### src/rtl/dram_port_arb_if.sv
// rtl/dram_port_arb_if.sv - requester, RAM-side and status signals of the two-port DRAM arbiter
interface dram_port_arb_if #(
    parameter int DWIDTH = 15
) ();
    logic                req0_ren;
    logic                req0_wen;
    logic [DWIDTH+1:2]   req0_adr;
    logic [31:0]         req0_wdata;
    logic                req0_gnt;
    logic                req0_rvalid;
    logic [31:0]         req0_rdata;

    logic                req1_ren;
    logic                req1_wen;
    logic [DWIDTH+1:2]   req1_adr;
    logic [31:0]         req1_wdata;
    logic                req1_gnt;
    logic                req1_rvalid;
    logic [31:0]         req1_rdata;

    logic [DWIDTH+1:2]   ram_adr;
    logic [31:0]         ram_wdata;
    logic                ram_wen;
    logic                ram_ren;
    logic [31:0]         ram_rdata;

    logic                owner;
    logic                busy;
    logic [15:0]         stall_cnt;

    // Arbiter side
    modport slave (
        input  req0_ren, req0_wen, req0_adr, req0_wdata,
        output req0_gnt, req0_rvalid, req0_rdata,
        input  req1_ren, req1_wen, req1_adr, req1_wdata,
        output req1_gnt, req1_rvalid, req1_rdata,
        output ram_adr, ram_wdata, ram_wen, ram_ren,
        input  ram_rdata,
        output owner, busy, stall_cnt
    );

    // Requesters and RAM side
    modport master (
        output req0_ren, req0_wen, req0_adr, req0_wdata,
        input  req0_gnt, req0_rvalid, req0_rdata,
        output req1_ren, req1_wen, req1_adr, req1_wdata,
        input  req1_gnt, req1_rvalid, req1_rdata,
        input  ram_adr, ram_wdata, ram_wen, ram_ren,
        output ram_rdata,
        input  owner, busy, stall_cnt
    );
endinterface

### src/rtl/dram_port_arb.sv
// rtl/dram_port_arb.sv - two-requester data RAM arbiter with burst-limited round robin
module dram_port_arb #(
    parameter int DWIDTH    = 15,
    parameter int MAX_BURST = 4
) (
    input  logic              clk,
    input  logic              rst,
    dram_port_arb_if.slave    bus
);
    typedef enum logic [1:0] {IDLE, OWN0, OWN1} state_t;

    localparam logic [2:0] MAX_B = 3'(MAX_BURST);

    state_t      state_q, state_d;
    logic [2:0]  cnt_q, cnt_d;
    logic        last_owner_q, last_owner_d;
    logic        rd_pend_q, rd_pend_d;
    logic        rd_own_q, rd_own_d;
    logic [15:0] stall_cnt_q, stall_cnt_d;

    logic        act0, act1;
    logic        gnt0, gnt1;
    logic        stall_inc;
    logic [DWIDTH+1:2] adr_mux;

    // Grant decision: a lone requester always wins; contention follows burst-limited round robin
    always_comb begin
        act0 = bus.req0_ren | bus.req0_wen;
        act1 = bus.req1_ren | bus.req1_wen;
        gnt0 = 1'b0;
        gnt1 = 1'b0;
        if (!rst) begin
            if (act0 && !act1) begin
                gnt0 = 1'b1;
            end else if (act1 && !act0) begin
                gnt1 = 1'b1;
            end else if (act0 && act1) begin
                case (state_q)
                    OWN0: begin
                        if (cnt_q < MAX_B) gnt0 = 1'b1;
                        else               gnt1 = 1'b1;
                    end
                    OWN1: begin
                        if (cnt_q < MAX_B) gnt1 = 1'b1;
                        else               gnt0 = 1'b1;
                    end
                    default: begin
                        if (last_owner_q) gnt0 = 1'b1;
                        else              gnt1 = 1'b1;
                    end
                endcase
            end
        end
    end

    // Next-state, burst counter, read tracking and stall accounting
    always_comb begin
        state_d      = state_q;
        cnt_d        = cnt_q;
        last_owner_d = last_owner_q;
        if (gnt0 || gnt1) begin
            state_d      = gnt1 ? OWN1 : OWN0;
            last_owner_d = gnt1;
            if (state_q == (gnt1 ? OWN1 : OWN0)) begin
                cnt_d = (cnt_q == 3'd7) ? 3'd7 : cnt_q + 3'd1;
            end else begin
                cnt_d = 3'd1;
            end
        end else begin
            state_d = IDLE;
            cnt_d   = 3'd0;
        end

        // A write wins over a simultaneous read, so such a request never produces rvalid
        rd_pend_d = (gnt0 & bus.req0_ren & ~bus.req0_wen) |
                    (gnt1 & bus.req1_ren & ~bus.req1_wen);
        rd_own_d  = rd_pend_d ? gnt1 : rd_own_q;

        stall_inc   = (act0 & ~gnt0) | (act1 & ~gnt1);
        stall_cnt_d = (stall_inc && stall_cnt_q != 16'hFFFF) ? stall_cnt_q + 16'd1 : stall_cnt_q;
    end

    // State registers
    always_ff @(posedge clk) begin
        if (rst) begin
            state_q      <= IDLE;
            cnt_q        <= 3'd0;
            last_owner_q <= 1'b1;
            rd_pend_q    <= 1'b0;
            rd_own_q     <= 1'b0;
            stall_cnt_q  <= 16'd0;
        end else begin
            state_q      <= state_d;
            cnt_q        <= cnt_d;
            last_owner_q <= last_owner_d;
            rd_pend_q    <= rd_pend_d;
            rd_own_q     <= rd_own_d;
            stall_cnt_q  <= stall_cnt_d;
        end
    end

    // RAM-side mux: requester 0 drives address/data whenever requester 1 is not granted
    always_comb begin
        adr_mux       = gnt1 ? bus.req1_adr : bus.req0_adr;
        bus.ram_adr   = adr_mux;
        bus.ram_wdata = gnt1 ? bus.req1_wdata : bus.req0_wdata;
        bus.ram_wen   = (gnt0 & bus.req0_wen) | (gnt1 & bus.req1_wen);
        bus.ram_ren   = (gnt0 & bus.req0_ren & ~bus.req0_wen) |
                        (gnt1 & bus.req1_ren & ~bus.req1_wen);
    end

    // Requester-side returns and status
    always_comb begin
        bus.req0_gnt    = gnt0;
        bus.req1_gnt    = gnt1;
        bus.req0_rvalid = rd_pend_q & ~rd_own_q & ~rst;
        bus.req1_rvalid = rd_pend_q &  rd_own_q & ~rst;
        bus.req0_rdata  = bus.ram_rdata;
        bus.req1_rdata  = bus.ram_rdata;
        bus.owner       = last_owner_q;
        bus.busy        = (state_q != IDLE);
        bus.stall_cnt   = stall_cnt_q;
    end
endmodule
### src/flat_wrapper.sv
// flat-port wrapper written by rule: the top's interface ports become plain ports
module dram_port_arb_flat 
#(
    parameter int DWIDTH    = 15,
    parameter int MAX_BURST = 4
)
  (clk, rst, bus_req0_ren, bus_req0_wen, bus_req0_adr, bus_req0_wdata, bus_req0_gnt, bus_req0_rvalid, bus_req0_rdata, bus_req1_ren, bus_req1_wen, bus_req1_adr, bus_req1_wdata, bus_req1_gnt, bus_req1_rvalid, bus_req1_rdata, bus_ram_adr, bus_ram_wdata, bus_ram_wen, bus_ram_ren, bus_ram_rdata, bus_owner, bus_busy, bus_stall_cnt);
  dram_port_arb_if #(.DWIDTH(DWIDTH)) bus_i ();
  input  logic clk;
  input  logic rst;
  input wire logic [$bits(bus_i.req0_ren)-1:0] bus_req0_ren;
  input wire logic [$bits(bus_i.req0_wen)-1:0] bus_req0_wen;
  input wire logic [$bits(bus_i.req0_adr)-1:0] bus_req0_adr;
  input wire logic [$bits(bus_i.req0_wdata)-1:0] bus_req0_wdata;
  output wire logic [$bits(bus_i.req0_gnt)-1:0] bus_req0_gnt;
  output wire logic [$bits(bus_i.req0_rvalid)-1:0] bus_req0_rvalid;
  output wire logic [$bits(bus_i.req0_rdata)-1:0] bus_req0_rdata;
  input wire logic [$bits(bus_i.req1_ren)-1:0] bus_req1_ren;
  input wire logic [$bits(bus_i.req1_wen)-1:0] bus_req1_wen;
  input wire logic [$bits(bus_i.req1_adr)-1:0] bus_req1_adr;
  input wire logic [$bits(bus_i.req1_wdata)-1:0] bus_req1_wdata;
  output wire logic [$bits(bus_i.req1_gnt)-1:0] bus_req1_gnt;
  output wire logic [$bits(bus_i.req1_rvalid)-1:0] bus_req1_rvalid;
  output wire logic [$bits(bus_i.req1_rdata)-1:0] bus_req1_rdata;
  output wire logic [$bits(bus_i.ram_adr)-1:0] bus_ram_adr;
  output wire logic [$bits(bus_i.ram_wdata)-1:0] bus_ram_wdata;
  output wire logic [$bits(bus_i.ram_wen)-1:0] bus_ram_wen;
  output wire logic [$bits(bus_i.ram_ren)-1:0] bus_ram_ren;
  input wire logic [$bits(bus_i.ram_rdata)-1:0] bus_ram_rdata;
  output wire logic [$bits(bus_i.owner)-1:0] bus_owner;
  output wire logic [$bits(bus_i.busy)-1:0] bus_busy;
  output wire logic [$bits(bus_i.stall_cnt)-1:0] bus_stall_cnt;
  assign bus_i.req0_ren = bus_req0_ren;
  assign bus_i.req0_wen = bus_req0_wen;
  assign bus_i.req0_adr = bus_req0_adr;
  assign bus_i.req0_wdata = bus_req0_wdata;
  assign bus_req0_gnt = bus_i.req0_gnt;
  assign bus_req0_rvalid = bus_i.req0_rvalid;
  assign bus_req0_rdata = bus_i.req0_rdata;
  assign bus_i.req1_ren = bus_req1_ren;
  assign bus_i.req1_wen = bus_req1_wen;
  assign bus_i.req1_adr = bus_req1_adr;
  assign bus_i.req1_wdata = bus_req1_wdata;
  assign bus_req1_gnt = bus_i.req1_gnt;
  assign bus_req1_rvalid = bus_i.req1_rvalid;
  assign bus_req1_rdata = bus_i.req1_rdata;
  assign bus_ram_adr = bus_i.ram_adr;
  assign bus_ram_wdata = bus_i.ram_wdata;
  assign bus_ram_wen = bus_i.ram_wen;
  assign bus_ram_ren = bus_i.ram_ren;
  assign bus_i.ram_rdata = bus_ram_rdata;
  assign bus_owner = bus_i.owner;
  assign bus_busy = bus_i.busy;
  assign bus_stall_cnt = bus_i.stall_cnt;
  dram_port_arb #(.DWIDTH(DWIDTH), .MAX_BURST(MAX_BURST)) u_core (.clk(clk), .rst(rst), .bus(bus_i));
endmodule
### config.mk
export PLATFORM = ihp-sg13g2
export DESIGN_NAME = dram_port_arb_flat
export DESIGN_NICKNAME = d
export VERILOG_FILES = /design/src/rtl/dram_port_arb_if.sv /design/src/rtl/dram_port_arb.sv /design/src/flat_wrapper.sv
export SDC_FILE = /design/constraint.sdc
export NUM_CORES = 1
export LEC_CHECK = 0
export ABC_AREA = 1
export BUFFER_PORTS_ARGS = -buffer_cell sg13g2_buf_2
export CAP_MARGIN = 0
export CELL_PAD_IN_SITES_DETAIL_PLACEMENT = 0
export CELL_PAD_IN_SITES_GLOBAL_PLACEMENT = 1
export CORE_ASPECT_RATIO = 2
export CORE_MARGIN = 20
export CORE_UTILIZATION = 27
export CTS_CLUSTER_DIAMETER = 150
export DETAILED_ROUTE_END_ITERATION = 10
export GPL_TIMING_DRIVEN = 0
export PLACE_DENSITY_LB_ADDON = 0.1
export SLEW_MARGIN = 10
export SYNTH_ARGS = -nofsm -noshare
export SYNTH_HDL_FRONTEND = slang
export SYNTH_SLANG_ARGS = --single-unit
export TNS_END_PERCENT = 10
### constraint.sdc
create_clock -name clk -period 2.7 [get_ports clk]
set_clock_uncertainty 0.1 [all_clocks]
set_input_delay 0.54 -clock clk [delete_from_list [all_inputs] [get_ports clk]]
set_output_delay 0.54 -clock clk [all_outputs]
set_load 0.1 [all_outputs]
==> flow_metrics.env, run 1 <==
export IMPL_tightest_slew_ps=300
export IMPL_syn_area_um2=3880
export IMPL_rows=44
export IMPL_ys_seq_area_share_pct=30.3
export IMPL_drive_gt1_share_pct=44.2
export IMPL_globalplace_congestion=0.719
export IMPL_overflow=0
export IMPL_crit_slowest_cell="buf_2"
export IMPL_start_util_pct=27.6
export IMPL_grt_pass1_vias=2522
export IMPL_outcome="finished, final reports clean"
export IMPL_finalSetupViolCount=0
export IMPL_hpwl_mm=15.6
export IMPL_crit_path_start_kind="primary input"
export IMPL_cts_num_sinks=24
export IMPL_slew_headroom_pct=88.0
export IMPL_clock_fmax_mhz=390
export IMPL_vias=2675
export IMPL_drt_pass1_iter_count=4
export IMPL_ys_ff_latch=24
export IMPL_nWellTaps=0
export IMPL_drt_wl_total_mm=16.9
export IMPL_grt_pass1_wl_mm=23.0
export IMPL_path_cells="buf_2 > nor2_1 > a21o_1 > nand2_1 > inv_1 > nand2_1 > buf_1 > buf_1 > buf_1 > mux2_1 > buf_2"
export IMPL_pin_count=267
export IMPL_whs_path_depth=2
export IMPL_portBuffers=234
export IMPL_die_area_um2=26100
export IMPL_grtUsageTotal_pct=8.43
export IMPL_clock_path_buffers=2
export IMPL_fin_nets=700
export IMPL_max_stage_delay_ps=220
export IMPL_drv_slew=0
export IMPL_cp_num_cells=11
export IMPL_netSwitchingFraction_pct=47.9
export IMPL_final_hold_viol_count=0
export IMPL_p_sw_uw=830
export IMPL_antenna_cells=0
export IMPL_fp_dieH_um=210
export IMPL_finalCritPeriodShare_pct=95.0
export IMPL_syn_inst=294
export IMPL_syn_to_final_growth_pct=64.3
export IMPL_cp_top_family="buffers and inverters"
export IMPL_clk_pin_slew_ps=30
export IMPL_dpl_cell_area_um2=6230
export IMPL_rsz0062_at_grt="no"
export IMPL_finalSetupTns_ps=0
export IMPL_p_leak_uw=0.509
export IMPL_dp_cells=560
export IMPL_period_minus_slack_ps=2570
export IMPL_holdBufCountCts=0
export IMPL_clock_power_share_pct=13.3
export IMPL_p_int_uw=901
export IMPL_antenna_found_initial=0
export IMPL_ant_nets=0
export IMPL_reg2reg_depth=12
export IMPL_crit_fanout=8
export IMPL_wire_per_inst_um=29.9
export IMPL_worstPathArrival_ps=1930
export IMPL_crit_top_cell="buf_1"
export IMPL_design_core_area_um2=14100
export IMPL_crit_buf_inv=6
export IMPL_htreeDepth=2
export IMPL_fp_dieW_um=125
export IMPL_vdd_ir_drop_max_mv=1.45
export IMPL_clk_latency_ps=150
export IMPL_synth_cell_type_count=21
export IMPL_min_path_type="flip-flop to flip-flop"
export IMPL_drv_fanout=0
export IMPL_power_density_nw_per_um2=272
export IMPL_worstSetupPathType="primary input to output port"
export IMPL_final_cell_area_um2=6370
export IMPL_cts_tree="done"
export IMPL_yosys_warnings=1
export IMPL_drt_initial_drc_count=135
export IMPL_instances_no_fill=566
export IMPL_viasPerCell=4.73
export IMPL_combPwrFrac_pct=55.3
export IMPL_seq_power_share_pct=31.4
export IMPL_drc=0
export IMPL_cap_violations=0
export IMPL_worstPathRequired_ps=2060
export IMPL_end_kind="output port"
export IMPL_cts_inserted_buffers=5
export IMPL_clockRootBuffer="buf_8"
export IMPL_syn_area_per_cell_um2=13.2
export IMPL_grt_max_degree=9
## flip-flops by register name, indices dropped and copies added (netlist names)
signal,cells
u_core.state_q,2
u_core.rd_pend_q,1
u_core.cnt_q,3
u_core.bus.owner,1
u_core.rd_own_q,1
u_core.bus.stall_cnt,16
## metal layers
metal	wire, um	GRT usage (%)	vias up
Metal4	187	0	0
Metal5	0	0	-
Metal3	7820	12.9	34
Metal2	8910	21.9	1203
Metal1	-	-	1438
## metrics by stage
step | total power [uW] | setup WS [ps] | utilization, % | hold WS [ps]
2_1_floorplan | 1290 | 393 | - | 193
3_3_place_gp | 1500 | 197 | 43.9 | 208
3_5_place_dp | 1510 | 80.2 | 44.4 | 213
4_1_cts | 1740 | 73.1 | 45.2 | 221
5_1_grt | 1790 | 0.709 | 45.4 | 242
6_report | 1730 | 134 | 45.4 | 216
## worst paths after layout
check / from / endpoint / slack, ps
max: bus_req0_ren / bus_ram_wdata[17] / 130
min: u_core.bus.stall_cnt[2]$_SDFFE_PP0P_ / u_core.bus.stall_cnt[2]$_SDFFE_PP0P_ / 220
max reg2reg: u_core.bus.stall_cnt[0]$_SDFFE_PP0P_ / u_core.bus.stall_cnt[8]$_SDFFE_PP0P_ / 280
min reg2reg: u_core.bus.stall_cnt[2]$_SDFFE_PP0P_ / u_core.bus.stall_cnt[2]$_SDFFE_PP0P_ / 220
## synthesized netlist by cell type, drive strengths merged
| library cell | instances | area share (%) |
|---|---|---|
| nand2 | 29 | 5.6 |
| nand2b | 7 | 1.6 |
| nor2 | 29 | 5.4 |
| a21o | 1 | 0.33 |
| buf | 74 | 15 |
| o21ai | 7 | 1.6 |
| nand3b | 1 | 0.33 |
| inv | 20 | 2.8 |
| xnor2 | 11 | 4.1 |
| mux2 | 47 | 22 |
| and3 | 1 | 0.33 |
| dfrbpq | 24 | 30 |
| nand3 | 24 | 5.6 |
| tiehi | 1 | 0.19 |
| a21oi | 9 | 2.1 |
| nand4 | 2 | 0.56 |
| nor3 | 7 | 2.2 |
## layout make-up
| type | instances | area [um^2] |
|---|---|---|
| sequential | 24 | 1180 |
| clock buffer | 5 | 118 |
| buffer | 74 | 575 |
| inverter | 20 | 109 |
| multi-input combinational | 175 | 2010 |
| timing repair buffer | 244 | 2210 |
| tie | 24 | 174 |
| fill | 934 | 7680 |
## worst reg2reg max path, stage delays in order, from the launching register on
cell and delay [ps]:
dfrbpq_1 240, nand2_2 110, nor3_2 130, nand4_1 300
nor3_2 270, nand4_1 290, nor3_2 220, nand3_1 180
buf_4 130, buf_1 160, nand3_1 70, nand2_1 60
nor2_1 60
## timing repair
action                     in CTS  in global routing
setup endpoints to repair       0                 23
resized for setup               0                  4
setup buffers                   0                  1
## kinds of logic after synthesis
group / count (synthesis) / synth area share, %
muxes: 47 / 22.0
AOI/OAI and AO/OA: 17 / 4.07
DFF: 24 / 30.3
other: 1 / 0.187
buffers and inverters: 94 / 17.6
xor gates and xnor gates: 11 / 4.12
and+or+nand+nor: 100 / 21.7
## layout by cell type (no fill, tap or decap), drive strengths merged, types with 9 or more instances in the layout
cell type / synthesis / final
buf: 74 / 323
mux2: 47 / 47
nand3: 24 / 24
xnor2: 11 / 11
a21oi: 9 / 9
inv: 20 / 20
dfrbpq: 24 / 24
nand2: 29 / 29
nor2: 29 / 29
tiehi: 1 / 24
## power groups by stage
stage / clock [uW] / combinational (uW) / sequential, uW
after floorplan: 0 / 662 / 624
after global placement: 0 / 952 / 548
after detailed placement: 0 / 958 / 549
after CTS: 237 / 960 / 545
after global routing: 252 / 994 / 547
final: 230 / 958 / 544
(Power assumes the default switching activity.)
==> run 2: changes to the inputs <==
--- a/config.mk
+++ b/config.mk
@@ -12,7 +12,7 @@
 export CELL_PAD_IN_SITES_GLOBAL_PLACEMENT = 1
 export CORE_ASPECT_RATIO = 2
 export CORE_MARGIN = 20
-export CORE_UTILIZATION = 27
+export CORE_UTILIZATION = 22
 export CTS_CLUSTER_DIAMETER = 150
 export DETAILED_ROUTE_END_ITERATION = 10
 export GPL_TIMING_DRIVEN = 0
==> constraint.sdc (replaced) <==
create_clock -name clk -period 2.25 [get_ports clk]
set_clock_uncertainty 0.1 [all_clocks]
set_input_delay 0.45 -clock clk [delete_from_list [all_inputs] [get_ports clk]]
set_output_delay 0.45 -clock clk [all_outputs]
set_load 0.1 [all_outputs]
==> flow_metrics.env, run 2 (synthesis results as in run 1) <==
export IMPL_endpoint="u_core.bus.stall_cnt[6]$_SDFFE_PP0P_"
export IMPL_cts_inserted_buffers=5
export IMPL_syn_to_final_growth_pct=74.4
export IMPL_clk_pin_slew_ps=30
export IMPL_p_leak_uw=0.680
export IMPL_rsz0062_at_grt="yes"
export IMPL_grt_pass1_vias=2567
export IMPL_worstPathRequired_ps=2180
export IMPL_clockRootBuffer="buf_8"
export IMPL_instances_no_fill=576
export IMPL_htreeDepth=2
export IMPL_final_common_cell="buf_2"
export IMPL_hpwl_mm=15.5
export IMPL_drv_slew=0
export IMPL_worstSetupPathType="flip-flop to flip-flop"
export IMPL_nWellTaps=0
export IMPL_grt_max_degree=9
export IMPL_highest_layer="Metal4"
export IMPL_portBuffers=234
export IMPL_cts_tree="done"
export IMPL_start_util_pct=22.8
export IMPL_power_density_nw_per_um2=316
export IMPL_setup_worst_path_start="u_core.bus.stall_cnt[0]$_SDFFE_PP0P_"
export IMPL_ant_nets=0
export IMPL_path_cells="nand2_2 > nor3_2 > nand4_1 > buf_2 > nor3_2 > nand4_1 > buf_2 > nor3_2 > nand3_1 > buf_4 > buf_1 > nand3_1 > nand2_1 > nor2_1"
export IMPL_die_area_um2=30500
export IMPL_max_stage_delay_ps=240
export IMPL_drt_wl_total_mm=17.1
export IMPL_dp_cells=560
export IMPL_vdd_ir_drop_max_mv=3.48
export IMPL_overflow=0
export IMPL_dpl_cell_area_um2=6230
export IMPL_multiInputGateArea_um2=2020
export IMPL_crit_slowest_cell="dfrbpq_1"
export IMPL_rows=48
export IMPL_outcome="finished, final reports clean"
export IMPL_seqCellArea_um2=1180
export IMPL_final_hold_viol_count=0
export IMPL_clock_path_buffers=2
export IMPL_final_cell_mix="buf_2 (203), buf_1 (79), mux2_1 (47)"
export IMPL_fin_nets=710
export IMPL_fin_ws_ps=150
export IMPL_reg2reg_to="u_core.bus.stall_cnt[6]$_SDFFE_PP0P_"
export IMPL_vias=2680
export IMPL_crit_path_start_kind="flip-flop"
export IMPL_finalSetupViolCount=0
export IMPL_whs_path_depth=2
export IMPL_cts_num_sinks=24
export IMPL_slew_headroom_pct=90.0
export IMPL_drt_initial_drc_count=96
export IMPL_tightest_slew_ps=251
export IMPL_design_core_area_um2=17000
export IMPL_grt_pass1_wl_mm=22.5
export IMPL_r2r_start="u_core.bus.stall_cnt[0]$_SDFFE_PP0P_"
export IMPL_r2r_slack_ps=150
export IMPL_holdBufCountCts=0
export IMPL_fillers=1136
export IMPL_drive_gt1_share_pct=45.7
export IMPL_finalCritPeriodShare_pct=93.3
export IMPL_pin_count=267
export IMPL_min_path_type="flip-flop to flip-flop"
export IMPL_antenna_cells=0
export IMPL_clk_latency_ps=150
export IMPL_cap_violations=0
export IMPL_reg2reg_depth=14
export IMPL_crit_fanout=8
export IMPL_wl_metal3_mm=8.15
export IMPL_pre_cts_ws_ps=-242
export IMPL_clock_fmax_mhz=476
export IMPL_metal4_length_um=391
export IMPL_end_kind="flip-flop"
export IMPL_viasPerCell=4.65
export IMPL_largest_reg_flops=16
export IMPL_final_cell_area_um2=6770
export IMPL_drt_pass1_iter_count=4
export IMPL_antenna_found_initial=0
export IMPL_drv_fanout=0
export IMPL_fp_dieH_um=228
export IMPL_period_minus_slack_ps=2100
export IMPL_fp_dieW_um=134
export IMPL_wire_per_inst_um=29.8
export IMPL_worstPathArrival_ps=2030
export IMPL_drt_metal2_wl_mm=8.61
export IMPL_grtUsageTotal_pct=7.17
export IMPL_crit_top_cell="nor3_2"
export IMPL_drc=0
export IMPL_globalplace_congestion=0.721
-- run 2: changes by cell type in the layout (fill, tap and decap cells not counted), moves of 2 or more --
cell	before	now
nand2_2	2	4
nand2_1	27	25
buf_4	5	37
buf_2	234	203
buf_8	6	14
-- run 2: worst min path at each step --
stage                                           from                                    end
2_1_floorplan           u_core.rd_own_q$_SDFFE_PP0P_           u_core.rd_own_q$_SDFFE_PP0P_
3_3_place_gp    u_core.bus.stall_cnt[7]$_SDFFE_PP0P_   u_core.bus.stall_cnt[7]$_SDFFE_PP0P_
3_5_place_dp   u_core.bus.stall_cnt[13]$_SDFFE_PP0P_  u_core.bus.stall_cnt[13]$_SDFFE_PP0P_
4_1_cts        u_core.bus.stall_cnt[13]$_SDFFE_PP0P_  u_core.bus.stall_cnt[13]$_SDFFE_PP0P_
5_1_grt         u_core.bus.stall_cnt[3]$_SDFFE_PP0P_   u_core.bus.stall_cnt[3]$_SDFFE_PP0P_
6_report       u_core.bus.stall_cnt[13]$_SDFFE_PP0P_  u_core.bus.stall_cnt[13]$_SDFFE_PP0P_
-- run 2: area by class of cell --
class / instances / area share (%)
tie cells: 24 / 2.57
multi-input cells: 175 / 29.9
repair buffers: 255 / 38.3
clock buffers: 5 / 1.74
flip-flops and latches: 24 / 17.4
inverters: 20 / 1.64
plain buffers: 73 / 8.47
-- run 2: critical path: cells and delay by family (launching register included) --
family,cells,cell delay [ps]
buffers and inverters,4,490
flip-flops,1,240
AND/OR/NAND/NOR,10,1130
-- run 2: timing repair --
item,CTS,global route
resized for setup,28,35
cloned,0,0
hold endpoints to repair,0,0
setup endpoints to repair,52,50
pin swaps,2,3
setup buffers,4,8
-- run 2: stage by stage --
stage	hold slack [ps]	power [uW]	util, %	setup TNS (ps)
detailed placement	211	1810	36.7	-9440
floorplan	193	1540	-	0
global placement	207	1800	36.3	-4760
finish	217	2140	39.8	0
global route	240	2220	39.8	-97.4
CTS	219	2120	38.3	0
-- run 2: where the power goes --
group	internal (uW)	switching (uW)	total, uW
Clock	164	111	275
Combinational	343	865	1210
Sequential	629	23.5	653
-- run 2: routing by layer --
metal   vias to the layer above  GRT usage, %
Metal5                        -             0
Metal4                        0         0.216
Metal3                       46          11.3
Metal2                     1174          17.9
Metal1                     1460             -
